This design was run with a modified .lib file in place of the original IHP SG13G2 PDK's. Gate delays, capacitances and power were changed (see the excerpt below), so these are not the results of the original IHP SG13G2. The PDK's .lef, .gds and wire RC files are unchanged.

[config.mk]
export PLATFORM = ihp-sg13g2
export DESIGN_NAME = multi_cycle_control
export DESIGN_NICKNAME = d
export VERILOG_FILES = /design/src/rtl/mini_mips_ctrl_pkg.sv /design/src/rtl/multi_cycle_control.sv
export SDC_FILE = /design/constraint.sdc
export NUM_CORES = 1
export LEC_CHECK = 0
export ABC_AREA = 1
export BUFFER_PORTS_ARGS = -buffer_cell sg13g2_buf_2
export CORE_MARGIN = 17
export CORE_UTILIZATION = 31
export DETAILED_ROUTE_END_ITERATION = 10
export LIB_FILES = /design/modified/sg13g2_stdcell_typ_1p20V_25C.lib
export PLACE_DENSITY_LB_ADDON = 0.15
export SETUP_SLACK_MARGIN = 0.15
export SYNTH_ARGS = -nofsm -noshare
export SYNTH_HDL_FRONTEND = slang
export SYNTH_SLANG_ARGS = --single-unit
[constraint.sdc]
create_clock -name clk -period 1 [get_ports clk]
set_clock_uncertainty 0.05 [all_clocks]
set_input_delay 0 -clock clk [delete_from_list [all_inputs] [get_ports clk]]
set_output_delay 0 -clock clk [all_outputs]
set_load 0.02 [all_outputs]
[src/rtl/mini_mips_ctrl_pkg.sv]
// Shared definitions for the mini-MIPS multi-cycle controller, its ALU
// control block and their benches: FSM states, opcodes and ALUop classes.
package mini_mips_ctrl_pkg;

  typedef enum logic [3:0] {
    S_FETCH    = 4'd0,
    S_DECODE   = 4'd1,
    S_EXEC_R   = 4'd2,
    S_WB_R     = 4'd3,
    S_EXEC_I   = 4'd4,
    S_WB_I     = 4'd5,
    S_MEM_ADDR = 4'd6,
    S_MEM_RD   = 4'd7,
    S_WB_MEM   = 4'd8,
    S_MEM_WR   = 4'd9,
    S_BRANCH   = 4'd10,
    S_JUMP     = 4'd11,
    S_HALT     = 4'd12
  } state_t;

  localparam logic [3:0] OP_R    = 4'b0000;
  localparam logic [3:0] OP_ADDI = 4'b0001;
  localparam logic [3:0] OP_ANDI = 4'b0010;
  localparam logic [3:0] OP_ORI  = 4'b0011;
  localparam logic [3:0] OP_SLTI = 4'b0100;
  localparam logic [3:0] OP_LW   = 4'b0101;
  localparam logic [3:0] OP_SW   = 4'b0110;
  localparam logic [3:0] OP_BEQ  = 4'b0111;
  localparam logic [3:0] OP_BNE  = 4'b1000;
  localparam logic [3:0] OP_J    = 4'b1001;
  localparam logic [3:0] OP_HALT = 4'b1111;

  localparam logic [2:0] ALU_ADD  = 3'b000;
  localparam logic [2:0] ALU_SUB  = 3'b010;
  localparam logic [2:0] ALU_AND  = 3'b100;
  localparam logic [2:0] ALU_OR   = 3'b101;
  localparam logic [2:0] ALU_SLT  = 3'b001;
  localparam logic [2:0] ALU_FUNC = 3'b111;

  // ALU operation class used by the immediate-arithmetic instructions.
  function automatic logic [2:0] imm_alu_class(input logic [3:0] op);
    case (op)
      OP_ANDI: imm_alu_class = ALU_AND;
      OP_ORI:  imm_alu_class = ALU_OR;
      OP_SLTI: imm_alu_class = ALU_SLT;
      default: imm_alu_class = ALU_ADD;
    endcase
  endfunction

  // Opcodes 1010..1110 are unassigned.
  function automatic logic is_legal_op(input logic [3:0] op);
    is_legal_op = (op <= OP_J) || (op == OP_HALT);
  endfunction

endpackage

[src/rtl/multi_cycle_control.sv]
// Moore-style multi-cycle control FSM for the mini-MIPS datapath.
// The opcode is captured in DECODE so that every later state's outputs depend
// only on registered state (plus zero / mem_ready where the datapath needs it).
module multi_cycle_control
  import mini_mips_ctrl_pkg::*;
(
  input  logic       clk,
  input  logic       reset_n,
  input  logic [3:0] opcode,
  input  logic       mem_ready,
  input  logic       zero,
  output logic       ALUop2,
  output logic       ALUop1,
  output logic       ALUop0,
  output logic       pc_write,
  output logic       ir_write,
  output logic       mem_read,
  output logic       mem_write,
  output logic       reg_write,
  output logic       iord,
  output logic       reg_dst,
  output logic       mem_to_reg,
  output logic       alu_src_a,
  output logic [1:0] alu_src_b,
  output logic [1:0] pc_source,
  output logic       halted,
  output logic       illegal_op
);

  state_t     state_reg, state_next;
  logic [3:0] op_reg, op_next;
  // Low from reset until the first clock edge afterwards; keeps FETCH quiet
  // so the first memory read starts on that edge, not while still in reset.
  logic       started_reg;
  logic [2:0] alu_op;

  // State, captured opcode and start flag; reset forces FETCH at once.
  always_ff @(posedge clk or negedge reset_n) begin
    if (!reset_n) begin
      state_reg   <= S_FETCH;
      op_reg      <= OP_R;
      started_reg <= 1'b0;
    end else begin
      state_reg   <= state_next;
      op_reg      <= op_next;
      started_reg <= 1'b1;
    end
  end

  // Next-state decode.
  always_comb begin
    state_next = state_reg;
    op_next    = op_reg;
    case (state_reg)
      S_FETCH:    if (started_reg && mem_ready) state_next = S_DECODE;
      S_DECODE: begin
        op_next = opcode;
        case (opcode)
          OP_R:                             state_next = S_EXEC_R;
          OP_ADDI, OP_ANDI, OP_ORI, OP_SLTI: state_next = S_EXEC_I;
          OP_LW, OP_SW:                     state_next = S_MEM_ADDR;
          OP_BEQ, OP_BNE:                   state_next = S_BRANCH;
          OP_J:                             state_next = S_JUMP;
          OP_HALT:                          state_next = S_HALT;
          default:                          state_next = S_FETCH;
        endcase
      end
      S_EXEC_R:   state_next = S_WB_R;
      S_WB_R:     state_next = S_FETCH;
      S_EXEC_I:   state_next = S_WB_I;
      S_WB_I:     state_next = S_FETCH;
      S_MEM_ADDR: state_next = (op_reg == OP_LW) ? S_MEM_RD : S_MEM_WR;
      S_MEM_RD:   if (mem_ready) state_next = S_WB_MEM;
      S_WB_MEM:   state_next = S_FETCH;
      S_MEM_WR:   if (mem_ready) state_next = S_FETCH;
      S_BRANCH:   state_next = S_FETCH;
      S_JUMP:     state_next = S_FETCH;
      S_HALT:     state_next = S_HALT;
      default:    state_next = S_FETCH;
    endcase
  end

  // Output decode; every strobe and select defaults to 0 / ALU add.
  always_comb begin
    alu_op     = ALU_ADD;
    pc_write   = 1'b0;
    ir_write   = 1'b0;
    mem_read   = 1'b0;
    mem_write  = 1'b0;
    reg_write  = 1'b0;
    iord       = 1'b0;
    reg_dst    = 1'b0;
    mem_to_reg = 1'b0;
    alu_src_a  = 1'b0;
    alu_src_b  = 2'b00;
    pc_source  = 2'b00;
    halted     = 1'b0;
    illegal_op = 1'b0;
    case (state_reg)
      S_FETCH: begin
        if (started_reg) begin
          mem_read  = 1'b1;
          alu_src_b = 2'b01;
          ir_write  = mem_ready;
          pc_write  = mem_ready;
        end
      end
      S_DECODE: begin
        alu_src_b  = 2'b11;
        // The IR is stable during DECODE, so this pulse lasts exactly one cycle.
        illegal_op = ~is_legal_op(opcode);
      end
      S_EXEC_R: begin
        alu_op    = ALU_FUNC;
        alu_src_a = 1'b1;
      end
      S_WB_R: begin
        reg_dst   = 1'b1;
        reg_write = 1'b1;
      end
      S_EXEC_I: begin
        alu_op    = imm_alu_class(op_reg);
        alu_src_a = 1'b1;
        alu_src_b = 2'b10;
      end
      S_WB_I:     reg_write = 1'b1;
      S_MEM_ADDR: begin
        alu_src_a = 1'b1;
        alu_src_b = 2'b10;
      end
      S_MEM_RD: begin
        iord     = 1'b1;
        mem_read = 1'b1;
      end
      S_WB_MEM: begin
        mem_to_reg = 1'b1;
        reg_write  = 1'b1;
      end
      S_MEM_WR: begin
        iord      = 1'b1;
        mem_write = 1'b1;
      end
      S_BRANCH: begin
        alu_op    = ALU_SUB;
        alu_src_a = 1'b1;
        pc_source = 2'b01;
        pc_write  = (op_reg == OP_BEQ) ? zero : ~zero;
      end
      S_JUMP: begin
        pc_source = 2'b10;
        pc_write  = 1'b1;
      end
      S_HALT:  halted = 1'b1;
      default: ;
    endcase
  end

  assign {ALUop2, ALUop1, ALUop0} = alu_op;

endmodule
[ihp-sg13g2_excerpts/config.mk]
# From ihp-sg13g2/config.mk (excerpt)
# The design's config.mk overrides what is set with ?=.
export DONT_USE_CELLS += \
sg13g2_lgcp_1 \
sg13g2_sighold \
sg13g2_slgcp_1 \
sg13g2_dfrbp_2
export IO_PLACER_V ?= Metal2
export IO_PLACER_H ?= Metal3
export MIN_ROUTING_LAYER    ?= Metal2
export MAX_ROUTING_LAYER    ?= Metal5
[ihp-sg13g2_excerpts/tech.lef]
# From ihp-sg13g2/lef/sg13g2_tech.lef (excerpt)
LAYER Metal1
  TYPE ROUTING ;
  DIRECTION HORIZONTAL ;
  PITCH 0.42 ;
  WIDTH 0.16 ;
END Metal1
LAYER Metal2
  TYPE ROUTING ;
  DIRECTION VERTICAL ;
  PITCH 0.48 ;
  WIDTH 0.20 ;
END Metal2
LAYER Metal3
  TYPE ROUTING ;
  DIRECTION HORIZONTAL ;
  PITCH 0.42 ;
  WIDTH 0.20 ;
END Metal3
LAYER Metal4
  TYPE ROUTING ;
  DIRECTION VERTICAL ;
  PITCH 0.48 ;
  WIDTH 0.20 ;
END Metal4
LAYER Metal5
  TYPE ROUTING ;
  DIRECTION HORIZONTAL ;
  PITCH 0.42 ;
  WIDTH 0.20 ;
END Metal5
# From ihp-sg13g2/lef/sg13g2_stdcell.lef (excerpt)
SITE CoreSite
  CLASS CORE ;
  SIZE 0.48 BY 3.78 ;
END CoreSite
[ihp-sg13g2_excerpts/setRC.tcl]
# From ihp-sg13g2/setRC.tcl (excerpt)
# Resistance in kohm and capacitance in pF, per um of wire. Final timing uses extracted values instead.
set_layer_rc -layer Metal2 -resistance 2.53519E-03 -capacitance 1.69121E-04
set_layer_rc -layer Metal3 -resistance 1.54329E-03 -capacitance 1.82832E-04
set_layer_rc -layer Metal4 -resistance 6.31424E-04 -capacitance 1.66454E-04
set_layer_rc -layer Metal5 -resistance 6.84051E-04 -capacitance 8.57431E-05
set_wire_rc -signal -resistance 2.07259E-03 -capacitance 1.73072E-04
set_wire_rc -clock -resistance 2.48603E-03 -capacitance 1.44812E-04
[ihp-sg13g2_excerpts/modified/cells.lib]
/* Modified .lib (not the original IHP SG13G2 values) */
/* Excerpt of the modified library that the flow read. Cells: for some kinds of gate, the type with
   the most total area after synthesis of run 1. It also covers part of the worst setup path after
   synthesis of run 1. Some of that path's arcs have their delay table, with only the index points
   near the path's slews and loads. The other tables are samples, cut to their first index points.
   Everything else is left out. */
/* /design/modified/sg13g2_stdcell_typ_1p20V_25C.lib (modified) */
library (sg13g2_stdcell_typ_1p20V_25C) {
  delay_model : table_lookup;
  capacitive_load_unit (1,pf);
  leakage_power_unit : "1pW";
  time_unit : "1ns";
  voltage_unit : "1V";
  nom_voltage : 1.2;
  power_lut_template (POWER_7x7ds1) {
    variable_1 : input_transition_time;
    variable_2 : total_output_net_capacitance;
  }
  lu_table_template (TIMING_DELAY_7x7ds1) {
    variable_1 : input_net_transition;
    variable_2 : total_output_net_capacitance;
  }
  power_lut_template (passive_POWER_7x1ds1) {
    variable_1 : input_transition_time;
  }
  cell (sg13g2_a21oi_1) {
    area : 9.072;
    cell_leakage_power : 44.646;
    pin (Y) {
      direction : "output";
      function : "!((A1*A2)+B1)";
      timing () {
        related_pin : "A1";
        timing_sense : negative_unate;
        timing_type : combinational;
        cell_rise (TIMING_DELAY_7x7ds1) {
          index_1 ("0.0186, 0.0966, 0.174");
          index_2 ("0.001, 0.0234, 0.039");
          values ( \
            "0.0318989, 0.121518, 0.18274", \
            "0.0494005, 0.14359, 0.205101", \
            "0.0589809, 0.162147, 0.224441" \
          );
        }
      }
    }
    pin (A1) {
      direction : "input";
      capacitance : 0.00277281;
      rise_capacitance : 0.00274705;
      fall_capacitance : 0.00279857;
    }
    pin (A2) {
      direction : "input";
      capacitance : 0.00280553;
      rise_capacitance : 0.00284815;
      fall_capacitance : 0.00276291;
    }
    pin (B1) {
      direction : "input";
      capacitance : 0.00264803;
      rise_capacitance : 0.0027129;
      fall_capacitance : 0.00258317;
    }
  }
  cell (sg13g2_and2_1) {
    area : 9.072;
    cell_leakage_power : 77.0616;
    pin (X) {
      direction : "output";
      function : "(A*B)";
      timing () {
        related_pin : "A";
        timing_sense : positive_unate;
        timing_type : combinational;
        cell_rise (TIMING_DELAY_7x7ds1) {
          index_1 ("0.0186, 0.0966");
          index_2 ("0.001, 0.0234");
          values ( \
            "0.0417674, 0.0851017", \
            "0.0620469, 0.105994" \
          );
        }
      }
    }
    pin (A) {
      direction : "input";
      capacitance : 0.00200862;
      rise_capacitance : 0.00201005;
      fall_capacitance : 0.00200718;
    }
    pin (B) {
      direction : "input";
      capacitance : 0.00200353;
      rise_capacitance : 0.00204571;
      fall_capacitance : 0.00196136;
    }
  }
  cell (sg13g2_buf_16) {
    area : 45.36;
    cell_leakage_power : 512.594;
    pin (X) {
      direction : "output";
      function : "A";
      timing () {
        related_pin : "A";
        timing_sense : positive_unate;
        timing_type : combinational;
        cell_rise (TIMING_DELAY_7x7ds1) {
          index_1 ("0.0186, 0.0966");
          index_2 ("0.001, 0.3744, 0.624");
          values ( \
            "0.0324624, 0.0753664, 0.100922", \
            "0.0542938, 0.0978901, 0.123392" \
          );
        }
      }
    }
    pin (A) {
      direction : "input";
      capacitance : 0.0114234;
      rise_capacitance : 0.011615;
      fall_capacitance : 0.0112319;
    }
  }
  cell (sg13g2_dfrbpq_1) {
    area : 48.9888;
    cell_leakage_power : 342.046;
    pin (Q) {
      direction : "output";
      function : "IQ";
      timing () {
        related_pin : "CLK";
        timing_sense : non_unate;
        timing_type : rising_edge;
        cell_rise (TIMING_DELAY_7x7ds1) {
          index_1 ("0.0186, 0.0966");
          index_2 ("0.001, 0.0234");
          values ( \
            "0.103166, 0.146227", \
            "0.127963, 0.171403" \
          );
        }
      }
    }
    pin (CLK) {
      direction : "input";
      capacitance : 0.00282507;
      rise_capacitance : 0.00302874;
      fall_capacitance : 0.00258746;
      internal_power () {
        rise_power (passive_POWER_7x1ds1) {
          index_1 ("0.0186, 0.0966");
          values ( \
            "0.0104945, 0.0101275" \
          );
        }
      }
    }
    pin (D) {
      direction : "input";
      capacitance : 0.00144801;
      rise_capacitance : 0.00143772;
      fall_capacitance : 0.00145831;
    }
    pin (RESET_B) {
      direction : "input";
      capacitance : 0.00518839;
      rise_capacitance : 0.00519852;
      fall_capacitance : 0.00517995;
    }
    ff (IQ,IQN) {
      clear : "RESET_B'";
      clocked_on : "CLK";
      next_state : "D";
    }
  }
  cell (sg13g2_inv_1) {
    area : 5.4432;
    cell_leakage_power : 41.5821;
    pin (Y) {
      direction : "output";
      function : "!(A)";
      timing () {
        related_pin : "A";
        timing_sense : negative_unate;
        timing_type : combinational;
        cell_fall (TIMING_DELAY_7x7ds1) {
          index_1 ("0.0186, 0.0966");
          index_2 ("0.001, 0.0234");
          values ( \
            "0.0161059, 0.05844", \
            "0.0321442, 0.0954585" \
          );
        }
      }
      internal_power () {
        related_pin : "A";
        rise_power (POWER_7x7ds1) {
          index_1 ("0.0186, 0.0966");
          index_2 ("0.001, 0.0234");
          values ( \
            "0.00107804, 0.0013863", \
            "0.00107772, 0.0012147" \
          );
        }
      }
    }
    pin (A) {
      direction : "input";
      capacitance : 0.00243733;
      rise_capacitance : 0.00248132;
      fall_capacitance : 0.00239335;
    }
  }
  cell (sg13g2_nand2_1) {
    area : 7.2576;
    cell_leakage_power : 29.2484;
    pin (Y) {
      direction : "output";
      function : "!(A*B)";
      timing () {
        related_pin : "A";
        timing_sense : negative_unate;
        timing_type : combinational;
        cell_rise (TIMING_DELAY_7x7ds1) {
          index_1 ("0.0186, 0.0966, 0.174");
          index_2 ("0.001, 0.0234");
          values ( \
            "0.0134036, 0.0512476", \
            "0.0257863, 0.0764127", \
            "0.0319658, 0.0963517" \
          );
        }
      }
      internal_power () {
        related_pin : "B";
        rise_power (POWER_7x7ds1) {
          index_1 ("0.0186, 0.0966, 0.174");
          index_2 ("0.001, 0.0234, 0.039");
          values ( \
            "0.00174552, 0.00187754, 0.00185545", \
            "0.00160901, 0.00175573, 0.00176038", \
            "0.00171311, 0.00170054, 0.00173375" \
          );
        }
      }
    }
    pin (A) {
      direction : "input";
      capacitance : 0.00271277;
      rise_capacitance : 0.00275198;
      fall_capacitance : 0.00267357;
    }
    pin (B) {
      direction : "input";
      capacitance : 0.00279943;
      rise_capacitance : 0.00291027;
      fall_capacitance : 0.00268859;
    }
  }
  cell (sg13g2_nor2_1) {
    area : 7.2576;
    cell_leakage_power : 35.6571;
    pin (Y) {
      direction : "output";
      function : "!(A+B)";
    }
    pin (A) {
      direction : "input";
      capacitance : 0.0022501;
      rise_capacitance : 0.00222901;
      fall_capacitance : 0.00227119;
    }
    pin (B) {
      direction : "input";
      capacitance : 0.0021601;
      rise_capacitance : 0.00221465;
      fall_capacitance : 0.00210555;
    }
  }
  cell (sg13g2_nor4_1) {
    area : 10.8864;
    pin (Y) {
      direction : "output";
      function : "!(A+B+C+D)";
      timing () {
        related_pin : "C";
        timing_sense : negative_unate;
        timing_type : combinational;
        cell_rise (TIMING_DELAY_7x7ds1) {
          index_1 ("0.0186, 0.0966");
          index_2 ("0.001, 0.0234, 0.039");
          values ( \
            "0.0800577, 0.298929, 0.449245", \
            "0.0996841, 0.320117, 0.470954" \
          );
        }
      }
    }
    pin (A) {
      direction : "input";
      capacitance : 0.00221019;
      rise_capacitance : 0.00218478;
      fall_capacitance : 0.00223561;
    }
    pin (B) {
      direction : "input";
      capacitance : 0.00222222;
      rise_capacitance : 0.00221546;
      fall_capacitance : 0.00222897;
    }
    pin (C) {
      direction : "input";
      capacitance : 0.00219952;
      rise_capacitance : 0.00220977;
      fall_capacitance : 0.00218928;
    }
    pin (D) {
      direction : "input";
      capacitance : 0.00209612;
      rise_capacitance : 0.0021641;
      fall_capacitance : 0.00202814;
    }
  }
  cell (sg13g2_o21ai_1) {
    area : 9.072;
    cell_leakage_power : 63.32;
    pin (Y) {
      direction : "output";
      function : "!((A1+A2)*B1)";
      timing () {
        related_pin : "A1";
        timing_sense : negative_unate;
        timing_type : combinational;
        cell_rise (TIMING_DELAY_7x7ds1) {
          index_1 ("0.0186, 0.0966");
          index_2 ("0.001, 0.0234");
          values ( \
            "0.046789, 0.156539", \
            "0.0667438, 0.179222" \
          );
        }
      }
    }
    pin (A1) {
      direction : "input";
      capacitance : 0.00225894;
      rise_capacitance : 0.002321;
      fall_capacitance : 0.00219688;
    }
    pin (A2) {
      direction : "input";
      capacitance : 0.0022382;
      rise_capacitance : 0.00236345;
      fall_capacitance : 0.00211295;
    }
    pin (B1) {
      direction : "input";
      capacitance : 0.00215045;
      rise_capacitance : 0.00221075;
      fall_capacitance : 0.00209016;
    }
  }
  cell (sg13g2_or2_1) {
    area : 9.072;
    cell_leakage_power : 66.6391;
    pin (X) {
      direction : "output";
      function : "(A+B)";
    }
    pin (A) {
      direction : "input";
      capacitance : 0.00172812;
      rise_capacitance : 0.00172151;
      fall_capacitance : 0.00173473;
    }
    pin (B) {
      direction : "input";
      capacitance : 0.00160798;
      rise_capacitance : 0.00164427;
      fall_capacitance : 0.00157169;
    }
  }
  cell (sg13g2_or3_1) {
    area : 12.7008;
    pin (X) {
      direction : "output";
      function : "(A+B+C)";
      timing () {
        related_pin : "C";
        timing_sense : positive_unate;
        timing_type : combinational;
        cell_rise (TIMING_DELAY_7x7ds1) {
          index_1 ("0.3294, 0.6408, 1.263");
          index_2 ("0.001, 0.0234");
          values ( \
            "0.0840642, 0.124938", \
            "0.109362, 0.154849", \
            "0.141799, 0.195892" \
          );
        }
      }
    }
    pin (A) {
      direction : "input";
      capacitance : 0.00181596;
      rise_capacitance : 0.00182337;
      fall_capacitance : 0.00180856;
    }
    pin (B) {
      direction : "input";
      capacitance : 0.00176934;
      rise_capacitance : 0.00179507;
      fall_capacitance : 0.00174362;
    }
    pin (C) {
      direction : "input";
      capacitance : 0.00168216;
      rise_capacitance : 0.00174957;
      fall_capacitance : 0.00161475;
    }
  }
  cell (sg13g2_tiehi) {
    area : 7.2576;
    cell_leakage_power : 40.6463;
    pin (L_HI) {
      direction : "output";
      function : "1";
    }
  }
  cell (sg13g2_xnor2_1) {
    area : 14.5152;
    cell_leakage_power : 101.279;
    pin (Y) {
      direction : "output";
      function : "!(A^B)";
      timing () {
        related_pin : "A";
        timing_sense : non_unate;
        timing_type : combinational;
        cell_rise (TIMING_DELAY_7x7ds1) {
          index_1 ("0.0186, 0.0966");
          index_2 ("0.001, 0.0234, 0.039");
          values ( \
            "0.0310058, 0.106257, 0.157518", \
            "0.0467045, 0.124592, 0.176061" \
          );
        }
      }
    }
    pin (A) {
      direction : "input";
      capacitance : 0.004385;
      rise_capacitance : 0.00441088;
      fall_capacitance : 0.00435911;
    }
    pin (B) {
      direction : "input";
      capacitance : 0.00396888;
      rise_capacitance : 0.0039855;
      fall_capacitance : 0.00395227;
    }
  }
}
Results with the modified .lib:
# The excerpt's cells in the synthesized netlist of run 1
# synth_cell_usage
lib_cell	n	area_um2
dfrbpq_1	9	440.9
nand2_1	30	217.7
inv_1	19	103.4
o21ai_1	8	72.6
nor2_1	8	58.1
buf_16	1	45.4
and2_1	2	18.1
or2_1	2	18.1
xnor2_1	1	14.5
or3_1	1	12.7
nor4_1	1	10.9
a21oi_1	1	9.1
tiehi	1	7.3
other types (10)	34	344.7
all cells	118	1373.5

# Worst setup path after synthesis of run 1, arc by arc
# Ideal clock, no wire load.
# synth_launch
kind	flip-flop to output port
launch_clock_arrival_ns	0.0000
# synth_path_arcs
lib_cell	pins	edges	input_transition_ns	load_cap_pF	arc_delay_ns
dfrbpq_1	CLK to Q	rise to rise	0.0000	0.0177	0.1293
inv_1	A to Y	rise to fall	0.0536	0.0102	0.0446
nor4_1	C to Y	fall to rise	0.0352	0.0218	0.2873
or3_1	C to X	rise to rise	0.3406	0.0200	0.1198
# synth_path_end
arrival_ns	0.5809
required_ns	0.9500
setup_slack_ns	0.3691

Results with the modified .lib:
==> flow_summary.json, run 1 <==
{
  "cp.arrival_ns": 0.66,
  "dpl-instance-area_sq_um": 1568,
  "synth_top_cell_area_share": 0.3210,
  "avgSynthCellArea_sq_um": 11.64,
  "syn_area_sq_um": 1374,
  "crit_required_ns": 0.95,
  "grt_use_total": 0.04364,
  "die_w_microns": 100.6,
  "p_per_area_nw_per_um2": 1063,
  "ant_nets": 0,
  "std_cell_rows": 17,
  "dp.cells": 144,
  "max_freq_mhz": 1404,
  "hold_path_class": "input port to output port",
  "endpoint_kind": "output port",
  "fillCellCount": 290,
  "final_core_utilization": 0.4011,
  "taps": 0,
  "cts-root-buf": "buf_2",
  "hpwl_microns": 2447,
  "crit_fanout": 7,
  "drc": 0,
  "die_h_microns": 100.6,
  "status": "complete, no violations",
  "cts_resized": 0,
  "fin_area_sq_um": 1707,
  "crit_path_start_kind": "register",
  "crit_type": "register to output port",
  "rsz0062_at_grt": "false",
  "start_util": 0.3227,
  "tns_ns": 0,
  "dr_wl_metal4_microns": 65,
  "numCtsBuffers": 3,
  "synth.distinct_cells": 23,
  "synth_seq_area_share": 0.3210,
  "route.metal3.wl_microns": 1386,
  "antenna_found_initial": 0,
  "grt_overflow": 0,
  "cts.clk_slew.worst_paths_ns": 0.03,
  "vias": 834,
  "final_cells": 154,
  "fin_nets": 163,
  "dp_worst_setup_slack_ns": 0.3598,
  "grt_max_degree": 9,
  "max-slew-margin-rel": 0.9446,
  "synth_area_leaders": "dfrbpq_1 32%, nand2_1 16%, nand3_1 9.2%",
  "vias_per_cell": 5.416,
  "area_delta_synth_final_pct": 24.31,
  "period_share": 0.7124,
  "drtIter0Drc": 77,
  "yosys.area.top_type": "dfrbpq_1",
  "worst-slew-pin-transition_ns": 0.1388,
  "finalSetupViolations": 0,
  "slew_viol_final": 0,
  "syn_nets": 126,
  "syn_inst": 118,
  "cts-htree-levels": 1,
  "cts_sinks": 9,
  "detail_route.first_pass.iterations": 4,
  "p_leak_uw": 0.1105,
  "design.die.area_sq_um": 10110,
  "max_cap_violations": 0,
  "period_minus_slack_ns": 0.7124,
  "wl_per_cell_microns": 18.89,
  "n_antenna_cell": 0,
  "cts_tree": "done",
  "grt_pass1_vias": 891,
  "layout_setup_ws_ns": 0.2876,
  "ioPinCount": 26,
  "fanout_violations": 0,
  "clk_path_buf_depth": 2,
  "core_area_sq_um": 4257,
  "gp_congestion": 0.4855,
  "hold_violations": 0,
  "peakVddDrop_v": 0.009902,
  "yosys_register_bits": 9,
  "insertion_delay_ns": 0.09,
  "wirelength_microns": 2909,
  "drive_gt1_frac": 0.2338,
  "io_buffers": 25,
  "grt_pass1_wl_microns": 4852,
  "yosys_warnings": 1,
  "metal2_length_microns": 1457
}
final timing paths:
check | endpoint | startpoint | depth (start not counted) | slack (ns)
hold / removal | pc_write | zero | 5 | 0.13
max in group asynchronous | op_reg[0] | reset_n | 3 | 0.57
setup / recovery | illegal_op | state_reg[1] | 9 | 0.29
min in group asynchronous | started_reg | reset_n | 2 | 0.17
hold reg to reg | op_reg[1] | op_reg[1] | 2 | 0.15
setup reg to reg | state_reg[0] | state_reg[1] | 10 | 0.34
metrics by stage:
| stage | power [uW] | hold slack (ns) |
|---|---|---|
| finish | 1815 | 0.1302 |
| global route | 1965 | 0.1532 |
| global placement | 1688 | 0.05100 |
| detailed placement | 1675 | 0.05318 |
| floorplan | 1442 | 0.007409 |
| CTS | 1816 | 0.1332 |
worst max-delay path: stages, from the launching register on:
cell	delay (ns)
dfrbpq_1	0.14
inv_1	0.04
nand2_1	0.03
inv_1	0.06
nand2_2	0.05
buf_1	0.08
inv_4	0.03
nand2_1	0.04
nor3_2	0.05
buf_2	0.06
cell usage in the layout (no fill, tap or decap), types with 3 or more instances in the layout:
cell type / n
nand2_1: 30
buf_2: 28
inv_1: 19
nand3_1: 14
dfrbpq_1: 9
nor2_1: 8
o21ai_1: 8
nand4_1: 6
dlygate4sd3_1: 6
nor2_2: 3
buf_1: 3
synthesized netlist by cell type:
master    count
tiehi         1
o21ai_1       8
nand2b_1      2
nand3_1      14
nor4_1        1
inv_4         1
xnor2_1       1
or3_1         1
buf_16        1
a21oi_1       1
nor3_2        1
dfrbpq_1      9
nand2_1      30
nand4_1       6
and2_1        2
nor3_1        2
buf_2         1
nand3b_1      2
or2_1         2
nand2_2       2
nor2_1        8
nor2_2        3
inv_1        19
logic make-up after synthesis:
group,count (synthesis),share of synthesized area
compound gates,9,0.05945
xor+xnor,1,0.01057
buf+inv,22,0.1229
flops,9,0.3210
other cells,1,0.005284
simple gates,76,0.4808
power by group:
part / total (uW) / internal [uW] / switching [uW]
Sequential: 775 / 671 / 104
Clock: 129 / 50.7 / 78.4
Combinational: 910 / 289 / 621
Total: 1810 / 1010 / 804
metal layers:
layer / part of all wire / track usage / vias to the layer above
Metal5: 0 / 0 / -
Metal4: 0.022 / 0 / 0
Metal3: 0.48 / 0.06944 / 10
Metal2: 0.50 / 0.1101 / 368
Metal1: - / - / 456
cell type report:
cell class | instances | area, sq um | area share
clock buffers | 4 | 41.73 | 0.02444
flip-flops and latches | 9 | 440.9 | 0.2582
inverters | 20 | 114.3 | 0.06695
tie cells | 1 | 7.258 | 0.004251
multi-input cells | 86 | 756.6 | 0.4431
repair buffers | 34 | 346.6 | 0.2030
repair_timing:
item | CTS | global route
setup buffers | 0 | 0
hold endpoints to repair | 6 | 0
hold buffers | 6 | 0
No activity file was read; power rests on OpenSTA's default activity.
==> run 2: changes to the inputs <==
- clock period: 1 -> 0.8 ns (I/O delays scaled with it)
Results with the modified .lib:
==> flow_summary.json, run 2 (same netlist as run 1, synthesis figures left out) <==
{
  "crit_fanout": 7,
  "drc": 0,
  "area_delta_synth_final_pct": 32.76,
  "crit_type": "register to register",
  "finalSetupViolations": 0,
  "p_leak_uw": 0.1037,
  "std_cell_rows": 17,
  "cts-root-buf": "buf_2",
  "crit_required_ns": 0.77,
  "rsz0062_at_grt": "false",
  "gp_congestion": 0.4961,
  "antenna_found_initial": 0,
  "fillCellCount": 297,
  "die_w_microns": 100.6,
  "worst-slew-pin-transition_ns": 0.1313,
  "crit_path_start_kind": "register",
  "path_buf_inv": 1,
  "p_per_area_nw_per_um2": 1314,
  "ioPinCount": 26,
  "die_h_microns": 100.6,
  "final_cells": 164,
  "slowest_delay_ns": 0.14,
  "layout_common_cells": "31 x buf_2, 27 x nand2_1, 17 x inv_1",
  "hpwl_microns": 2537,
  "fin_nets": 173,
  "max_freq_mhz": 1661,
  "p_seq_frac": 0.409,
  "design.die.area_sq_um": 10110,
  "vias": 865,
  "insertion_delay_ns": 0.09,
  "cp.arrival_ns": 0.57,
  "status": "complete, no violations",
  "period_share": 0.7524,
  "start_util": 0.3227,
  "total_power_uw": 2396,
  "clk_path_buf_depth": 2,
  "n_antenna_cell": 0,
  "tns_ns": 0,
  "holdWs_ns": 0.1335,
  "max_cap_violations": 0,
  "cp_top_family": "simple AND/OR/NAND/NOR gates",
  "pwr-share-comb": 0.523,
  "fanout_violations": 0,
  "peakVddDrop_v": 0.01075,
  "hold_path_class": "input port to output port",
  "grt_pass1_wl_microns": 4996,
  "io_buffers": 25,
  "path_cells": "buf_2, nand4_1, nand3_1, nand2_1, nand2_1, nand2_1",
  "ant_nets": 0,
  "wl_per_cell_microns": 19.59,
  "cts-htree-levels": 1,
  "hold_violations": 0,
  "final_common_cell": "buf_2",
  "vias_per_cell": 5.274,
  "grt_use_total": 0.04525,
  "p_sw_uw": 1058,
  "grt_overflow": 0,
  "grt_max_degree": 9,
  "wirelength_microns": 3213,
  "path_common_cell": "nand2_1",
  "final_core_utilization": 0.4284,
  "cts_sinks": 9,
  "cts_tree": "done",
  "max-slew-margin-rel": 0.9476,
  "numCtsBuffers": 3,
  "taps": 0,
  "dp.cells": 144,
  "core_area_sq_um": 4257,
  "worst_path_max_delay_cell": "dfrbpq_2",
  "endpoint_kind": "register",
  "p_int_uw": 1338,
  "drive_gt1_frac": 0.3171,
  "grt_pass1_vias": 889,
  "slew_viol_final": 0,
  "drtIter0Drc": 69,
  "detail_route.first_pass.iterations": 4,
  "p_sw_frac": 0.4414,
  "power.share.clock": 0.068,
  "cts.clk_slew.worst_paths_ns": 0.03,
  "period_minus_slack_ns": 0.6019
}
==> run 2: layer usage <==
metal | wire, microns | share of wire | GRT usage
Metal5 | 0 | 0 | 0
Metal3 | 1451 | 0.45 | 0.06644
Metal2 | 1704 | 0.53 | 0.1216
Metal4 | 57 | 0.018 | 0
==> run 2: final timing paths <==
kind                              startpoint      endpoint  slack [ns]  depth (start not counted)
min in group asynchronous            reset_n   started_reg        0.16                          2
worst min-delay path                    zero      pc_write        0.13                          5
worst max-delay path            state_reg[2]  state_reg[0]        0.20                          6
worst min register to register     op_reg[2]     op_reg[2]        0.14                          2
max in group asynchronous            reset_n     op_reg[3]        0.38                          3
worst max register to register  state_reg[2]  state_reg[0]        0.20                          6
==> run 2: final cells by class <==
cell class / instances / area (sq um) / area share
tie: 1 / 7.258 / 0.003980
timing repair buffer: 44 / 424.6 / 0.2328
sequential: 9 / 448.2 / 0.2458
inverter: 20 / 117.9 / 0.06468
multi-input combinational: 86 / 783.8 / 0.4299
clock buffer: 4 / 41.73 / 0.02289
==> run 2: worst reg2reg max path: cells and delay by family (launching register included) <==
kind	cells	stage delay, ns
buffers and inverters	1	0.07
flip-flops	1	0.14
AND/OR/NAND/NOR	5	0.28
==> run 2: timing repair <==
item	4_1_cts	5_1_grt
pin swaps	1	3
setup buffers	3	7
hold endpoints to repair	6	0
hold buffers	6	0
resized for setup	1	13
endpoints found under the setup margin	2	14
==> run 2: stage by stage <==
step	area, sq um	setup WS [ns]
final	1823	0.1981
after floorplan	1374	0.1691
after global placement	1568	0.1695
after global routing	1823	0.1499
after detailed placement	1568	0.1672
after CTS	1733	0.1587
==> run 2: power groups by stage <==
stage | clock network, uW | registers, uW | logic (uW)
floorplan | 0 | 924 | 878
global placement | 0 | 975 | 1120
detailed placement | 0 | 982 | 1120
CTS | 164 | 976 | 1170
global route | 191 | 1000 | 1420
finish | 163 | 981 | 1250
